==> src/rtl/demux_1_16_secuencial.sv <==
`default_nettype none
// +----------------------------------------------------------------------------+
// | demux_1_16_secuencial: serial-to-parallel loader for one 16-word block      |
// | Revision: 1.0                                                              |
// +----------------------------------------------------------------------------+
module demux_1_16_secuencial #(
  parameter int BITS_DATOS = 8
) (
  input  logic                  reloj,
  input  logic                  reset_n,
  input  logic [BITS_DATOS-1:0] entrada,
  input  logic                  entrada_valida,
  output logic                  entrada_lista,
  input  logic                  bloque_tomado,
  input  logic                  reiniciar_bloque,
  output logic [3:0]            indice,
  output logic                  bloque_valido,
  output logic [BITS_DATOS-1:0] salida_1,
  output logic [BITS_DATOS-1:0] salida_2,
  output logic [BITS_DATOS-1:0] salida_3,
  output logic [BITS_DATOS-1:0] salida_4,
  output logic [BITS_DATOS-1:0] salida_5,
  output logic [BITS_DATOS-1:0] salida_6,
  output logic [BITS_DATOS-1:0] salida_7,
  output logic [BITS_DATOS-1:0] salida_8,
  output logic [BITS_DATOS-1:0] salida_9,
  output logic [BITS_DATOS-1:0] salida_10,
  output logic [BITS_DATOS-1:0] salida_11,
  output logic [BITS_DATOS-1:0] salida_12,
  output logic [BITS_DATOS-1:0] salida_13,
  output logic [BITS_DATOS-1:0] salida_14,
  output logic [BITS_DATOS-1:0] salida_15,
  output logic [BITS_DATOS-1:0] salida_16
);

  typedef enum logic [0:0] {
    LLENANDO = 1'b0,
    LLENO    = 1'b1
  } estado_t;

  localparam logic [3:0] c_ultimo = 4'd15;

  estado_t               r_estado;
  estado_t               w_estado_sig;
  logic [3:0]            r_indice;
  logic [3:0]            w_indice_sig;
  logic                  w_escribir;
  logic [BITS_DATOS-1:0] r_slots [16];

  always_comb begin
    w_estado_sig = r_estado;
    w_indice_sig = r_indice;
    w_escribir   = 1'b0;
    // An abort outranks everything, including a coincident transfer.
    if (reiniciar_bloque) begin
      w_estado_sig = LLENANDO;
      w_indice_sig = 4'd0;
    end else begin
      case (r_estado)
        LLENANDO: begin
          if (entrada_valida) begin
            w_escribir   = 1'b1;
            w_indice_sig = r_indice + 4'd1;
            if (r_indice == c_ultimo) begin
              w_estado_sig = LLENO;
            end
          end
        end
        LLENO: begin
          if (bloque_tomado) begin
            w_estado_sig = LLENANDO;
          end
        end
        default: begin
          w_estado_sig = LLENANDO;
          w_indice_sig = 4'd0;
        end
      endcase
    end
  end

  always_ff @(posedge reloj) begin
    if (!reset_n) begin
      r_estado <= LLENANDO;
      r_indice <= 4'd0;
      for (int i = 0; i < 16; i++) begin
        r_slots[i] <= '0;
      end
    end else begin
      r_estado <= w_estado_sig;
      r_indice <= w_indice_sig;
      if (w_escribir) begin
        r_slots[r_indice] <= entrada;
      end
    end
  end

  assign entrada_lista = (r_estado == LLENANDO);
  assign bloque_valido = (r_estado == LLENO);
  assign indice        = r_indice;

  assign salida_1  = r_slots[0];
  assign salida_2  = r_slots[1];
  assign salida_3  = r_slots[2];
  assign salida_4  = r_slots[3];
  assign salida_5  = r_slots[4];
  assign salida_6  = r_slots[5];
  assign salida_7  = r_slots[6];
  assign salida_8  = r_slots[7];
  assign salida_9  = r_slots[8];
  assign salida_10 = r_slots[9];
  assign salida_11 = r_slots[10];
  assign salida_12 = r_slots[11];
  assign salida_13 = r_slots[12];
  assign salida_14 = r_slots[13];
  assign salida_15 = r_slots[14];
  assign salida_16 = r_slots[15];

endmodule
`default_nettype wire

==> config.mk <==
export PLATFORM = asap7
export DESIGN_NAME = demux_1_16_secuencial
export DESIGN_NICKNAME = d
export VERILOG_FILES = /design/src/rtl/demux_1_16_secuencial.sv
export SDC_FILE = /design/constraint.sdc
export NUM_CORES = 1
export LEC_CHECK = 0
export BUFFER_PORTS_ARGS = -buffer_cell BUFx3_ASAP7_75t_R
export CAP_MARGIN = 20
export CELL_PAD_IN_SITES_DETAIL_PLACEMENT = 1
export CELL_PAD_IN_SITES_GLOBAL_PLACEMENT = 1
export CORE_ASPECT_RATIO = 0.6
export CORE_MARGIN = 0.5
export CORE_UTILIZATION = 29
export CORNER = TC
export CTS_CLUSTER_DIAMETER = 5
export DETAILED_ROUTE_END_ITERATION = 6
export GPL_TIMING_DRIVEN = 0
export PLACE_DENSITY_LB_ADDON = 0.08
export RECOVER_POWER = 100
export SYNTH_ARGS = -nofsm -noshare
export SYNTH_HDL_FRONTEND = slang
export SYNTH_SLANG_ARGS = --single-unit
==> constraint.sdc <==
# times in ps, capacitances in fF
create_clock -name reloj -period 570 [get_ports reloj]
set_input_delay 114 -clock reloj [delete_from_list [all_inputs] [get_ports reloj]]
set_output_delay 114 -clock reloj [all_outputs]
set_load 0.5 [all_outputs]
==> summary.txt, run 1 <==
Mapped Cells: 715
Max IR drop VDD: 2.15 mV
IO Count: 147
Initial Util: 29.2%
Adder-cell share of the synthesized area: 0%
Worst setup EP type: primary output
Clk sinks: 133
Seq/Total Area, Yosys: 45.3%
CP max stage delay: 56 ps
Post-CTS setup buffer count: 0
Nets: 891
Final slew viol count: 0
Fin Setup TNS: 0 ps
Overall power: 0.000689 W
CTS H-tree depth: 4
Root Driver: BUFx8
Slew headroom: 73.6%
Synthesized flop and latch total: 133
Critical path, cell by cell: BUFx2 -> INVx1 -> BUFx2
Data required time of the worst path: 456 ps
Vias in the first global route: 6669
Synth top area share: 45.3%
Simple-gate share of the synthesized area: 24.3%
Status: complete, no violations
Largest family of logic cells by synthesized area: simple AND/OR/NAND/NOR gates
Unrepaired setup endpoints after global routing: false
Placed cell count: 957
Vias per cell: 6.97
Most used cell, CP: BUFx2
ANT cells: 0
Hold Crit Class: in2reg
Setup Skew: 5.10 ps
Final hold slack: 67.4 ps
Complex-gate fraction of the synthesized area: 18.2%
Port Buffers: 144
Area share of xor/xnor cells in the synthesized design: 0.187%
Mapped Area: 85.6 µm²
P per Cell Area: 6530 nW/µm²
Tcrit/Tclk final: 61.6%
DRT iter0 DRCs: 154
Final min period: 351 ps
Die W: 23.2 µm
Worst path slowest cell: DFFHQNx1
Core Util, Final: 36.0%
Hold Buf Count CTS: 0
Num CTS Buffers: 17
Critical Path AT: 237 ps
DRC Markers: 0
MaxCap Viol Count: 0
DP HPWL: 1.85 mm
Global route overflow: 0
CP Class: reg2out
Synthesis Warnings: 1
Share of layout cells above drive strength 1: 41.3%
Total iterations of the first detailed-routing run: 4
Core ar.: 293 µm²
Avg WL per Cell: 2.53 µm
Clock Tree Buf Depth: 2
Tot GR Track Use: 9.28%
Crit-path max FO: 10
Post-CTS Resized: 0
Die height: 14.3 µm
Skew-Pair Late Insertion Delay: 78 ps
Post-DRT Antenna Nets: 0
Vias: 6895
Syn_area_per_cell: 0.120 µm²
Die ar.: 332 µm²
Top post-synthesis cells by area: DFFHQNx1 45%, AO21x1 12%, AND3x1 9.6%
# setup viols final: 0
CTS tree: built
Critical path startpoint category: flop
Distinct cells, synth: 27
FP Rows: 49
Post-synthesis net count: 728
First-pass GRT wire length: 3.69 mm
Largest net degree at the start of global routing: 17
Non-filler cells, final: 989
Final Hold Fails: 0
Area grow syn2layout: 23.2%
Worst-margin pin slew: 84.4 ps
Gpl congestion: 0.534
P_leak: 118 nW
Routed WL: 2.50 mm
Area leader, netlist: DFFHQNx1
Reg clk slew, reported paths: 12 ps
FMAX: 2.85 GHz
power breakdown:
part | total [W] | switching (W) | internal [W]
sequential | 0.000281 | 0.000000414 | 0.000281
clock | 0.000380 | 0.000129 | 0.000250
combinational | 0.0000282 | 0.0000193 | 0.00000883
total | 0.000689 | 0.000149 | 0.000540
registers in the layout, indices dropped and copies added, names as in the netlist:
signal,cells
bloque_valido,1
indice,4
r_slots,128
path summary, 6_finish.rpt:
path	depth (start not counted)	from	endpoint	slack [ps]
worst min-delay path	3	bloque_tomado	bloque_valido$_SDFF_PP0_	67
worst max-delay path	3	indice[0]$_SDFFE_PP0P_	indice[0]	219
worst min register to register	2	r_slots[15][7]$_SDFFCE_PN0P_	r_slots[15][7]$_SDFFCE_PN0P_	76
worst max register to register	6	indice[3]$_SDFFE_PP0P_	r_slots[11][4]$_SDFFCE_PN0P_	277
cells by family (layout without fill, tap and decap cells):
group / after synthesis / in the layout
simple gates: 231 / 231
buf+inv: 187 / 363
xor+xnor: 1 / 1
compound gates: 163 / 163
flops: 133 / 133
final cells by class:
| type | instances | area, µm² |
|---|---|---|
| well taps | 98 | 2.86 |
| fillers | 1836 | 187 |
| multi-input cells | 395 | 36.3 |
| repair buffers | 144 | 10.7 |
| flip-flops and latches | 133 | 38.8 |
| clock buffers | 27 | 6.82 |
| plain buffers | 51 | 3.75 |
| inverters | 136 | 5.96 |
| clock inverters | 5 | 0.365 |
cells in the mapped netlist, drive strengths merged:
cell,number
AND2,91
AND3,94
AND4,6
AND5,3
AO21,120
AO22,1
BUF,51
DFFHQN,133
INV,136
NAND2,18
NOR2,2
OA211,40
OAI21,2
OR2,3
OR3,9
OR4,2
OR5,3
XNOR2,1
worst max-delay path: cells and delay by family (launching register included):
kind / cells / cell delay, ps
buf+inv: 3 / 102
flops: 1 / 56
cell usage in the layout (no fill, tap or decap), types with 6 or more instances in the layout:
| cell type | Yosys | routed |
|---|---|---|
| AND3x1 | 94 | 94 |
| BUFx16f | 0 | 16 |
| AO21x1 | 115 | 115 |
| AND4x1 | 6 | 6 |
| BUFx3 | 8 | 15 |
| OA211x2 | 40 | 40 |
| NAND2x1 | 17 | 18 |
| OR3x1 | 9 | 9 |
| AND2x2 | 89 | 90 |
| INVx1 | 131 | 135 |
| DFFHQNx1 | 133 | 133 |
| BUFx2 | 37 | 182 |
layer usage:
metal | wire, µm | global-route usage [%] | vias up
M7 | 0 | 0 | -
M6 | 0 | 0 | 0
M5 | 72 | 2.74 | 0
M4 | 166 | 3.26 | 122
M3 | 1110 | 16.7 | 378
M2 | 1160 | 22.9 | 3759
M1 | - | - | 2636
stage by stage:
stage	instance area [µm²]	setup WS [ps]
2_1_floorplan	85.6	270
3_3_place_gp	101	248
3_5_place_dp	101	245
4_1_cts	108	240
5_1_grt	106	207
6_report	106	219
No activity file was read; power rests on OpenSTA's default activity.
==> run 2, diff against run 1 <==
ABC_AREA = 1   (was default)
clock period = 366 ps   (was 570 ps; I/O delays follow)
==> run 2 against run 1 <==
Register-to-register slack worse by 220 ps. Clock skew is 0.38 ps higher. Hold slack worse by 50 ps. Routed wire length is 9.9% lower. Setup slack worse by 170 ps. Final cell count is 6.9% lower. Synthesized cell count is 9.2% lower. Core utilization is 0.20 points lower. Power is 61% higher. Via count is 14% lower. Highest routed layer unchanged.
==> summary.txt, run 2 <==
Max IR drop VDD: 3.14 mV
Die height: 15 µm
CP Class: reg2reg
Asr flop ratio synth: 0%
Data required time of the worst path: 434 ps
Critical Path AT: 381 ps
DRC Markers: 0
Status: complete, no violations
Nets: 819
Post-CTS Resized: 0
FP Rows: 51
Non-filler cells, final: 921
ANT cells: 0
Worst setup EP type: flop
Filler Cells Inserted: 1770
Seq/Total Area, Yosys: 40.9%
Slew headroom: 62.6%
Complex-gate fraction of the synthesized area: 15.6%
Global route overflow: 0
FMAX: 3.20 GHz
Critical path startpoint category: flop
Post-CTS setup buffer count: 0
MaxCap Viol Count: 0
Synthesis Warnings: 1
Area grow syn2layout: 21.2%
DRT iter0 DRCs: 86
Port Buffers: 138
M3 usage: 13.4%
Max reg flops: 128
Vias: 5964
Largest net degree at the start of global routing: 17
Placed cell count: 889
Worst-margin pin slew: 120 ps
Gpl congestion: 0.518
IO Count: 147
# setup viols final: 0
Area leader, netlist: DFFHQNx1
Initial Util: 29.6%
Simple-gate share of the synthesized area: 30.3%
Avg WL per Cell: 2.45 µm
Highest-count cells in the layout ignoring fill and taps: 156 x BUFx2, 134 x INVx1, 133 x DFFHQNx1
M4 Use GR: 2.75%
Die W: 24.3 µm
Final slew viol count: 0
GRT busiest layer: M2
Dpl cell area: 110 µm²
Top post-synthesis cells by area: DFFHQNx1 41%, NAND3x1 22%, OAI21x1 14%
Reg clk slew, reported paths: 12 ps
First-pass GRT wire length: 3.35 mm
Final min period: 313 ps
Unrepaired setup endpoints after global routing: false
Synth Flop Type: DFFHQNx1
Hold Buf Count CTS: 0
Mapped Cells: 649
Synth top area share: 40.9%
Fin Setup TNS: 0 ps
Hold Crit Class: in2reg
P_leak: 113 nW
Vias in the first global route: 5931
Synthesized flop and latch total: 133
Post-synthesis net count: 662
Num CTS Buffers: 17
Vias per cell: 6.48
Die ar.: 365 µm²
Routed WL: 2.25 mm
M2 Use GR: 19.5%
Syn_area_per_cell: 0.146 µm²
Crit-path max FO: 10
Distinct cells, synth: 23
Adder-cell share of the synthesized area: 0%
P per Cell Area: 9660 nW/µm²
Final Hold Fails: 0
Setup Skew: 5.48 ps
Design Area, Final: 115 µm²
Total iterations of the first detailed-routing run: 2
Post-DRT Antenna Nets: 0
CTS H-tree depth: 4
Share of layout cells above drive strength 1: 30.2%
Area share of xor/xnor cells in the synthesized design: 0%
Largest family of logic cells by synthesized area: simple AND/OR/NAND/NOR gates
Most common cell after layout, fill and taps aside: BUFx2
Clk sinks: 133
Tot GR Track Use: 7.76%
Critical Path Source: bloque_valido$_SDFF_PP0_
Biggest register: r_slots
Root Driver: BUFx8
Worst reg2reg path startpoint: bloque_valido$_SDFF_PP0_
Mapped Area: 94.7 µm²
DP HPWL: 1.71 mm
Clock Tree Buf Depth: 2
Core ar.: 320 µm²
CTS tree: built
Tcrit/Tclk final: 85.5%
Worst Hold Launch: bloque_tomado
Skew-Pair Late Insertion Delay: 77 ps
Overall power: 0.00111 W
Top post-synthesis cells by count: 133 x DFFHQNx1, 133 x INVx1, 128 x NAND3x1
-- run 2: cell type report --
cell class | instances | area, µm² | share of cell area [%]
Inverter | 139 | 6.31 | 5.50
Clock buffer | 28 | 7.07 | 6.16
Buffer | 46 | 5.85 | 5.09
Timing Repair Buffer | 138 | 10.1 | 8.84
Clock inverter | 4 | 0.292 | 0.254
Multi-Input combinational cell | 331 | 43.4 | 37.8
Sequential cell | 133 | 38.8 | 33.8
Tap cell | 102 | 2.97 | 2.59
-- run 2: path summary, 6_finish.rpt --
path | endpoint | slack (ps) | depth (start not counted)
max reg2reg | r_slots[14][3]$_SDFFCE_PN0P_ | 53 | 7
max | r_slots[14][3]$_SDFFCE_PN0P_ | 53 | 7
min reg2reg | r_slots[12][0]$_SDFFCE_PN0P_ | 52 | 1
min | bloque_valido$_SDFF_PP0_ | 17 | 3
-- run 2: report_power, final --
| group | total (W) | switching (W) | internal, W |
|---|---|---|---|
| clock | 0.000601 | 0.000199 | 0.000402 |
| combinational | 0.0000687 | 0.0000488 | 0.0000199 |
| sequential | 0.000439 | 0.00000158 | 0.000438 |
-- run 2: cell families after synthesis --
family,count (synthesis)
buffers and inverters,185
AOI/OAI and AO/OA,129
and+or+nand+nor,202
DFF,133
-- run 2: worst max-delay path, cell delays in order, from the launching register on --
cell      delay (ps)
DFFHQNx1          63
NAND2x1           54
NOR2x1            29
BUFx2             45
BUFx12f           33
BUFx12f           28
NAND3x1           20
OAI21x1           16
-- run 2: through the flow --
step | hold slack [ps] | setup WS (ps) | utilization, %
after floorplan | 50.3 | 101 | -
after global placement | 51.8 | 73.8 | 34.3
after detailed placement | 52.0 | 70.0 | 34.3
after CTS | 12.7 | 75.2 | 36.6
after global routing | 13.8 | 34.5 | 35.8
final | 17.2 | 53.2 | 35.8
-- run 2: routing by layer --
| metal | part of all wire (%) | up-vias | wire, µm |
|---|---|---|---|
| M7 | 0 | - | 0 |
| M5 | 3.4 | 0 | 77 |
| M6 | 0 | 0 | 0 |
| M1 | - | 2353 | - |
| M2 | 48 | 3258 | 1090 |
| M3 | 43 | 234 | 973 |
| M4 | 5.0 | 119 | 113 |
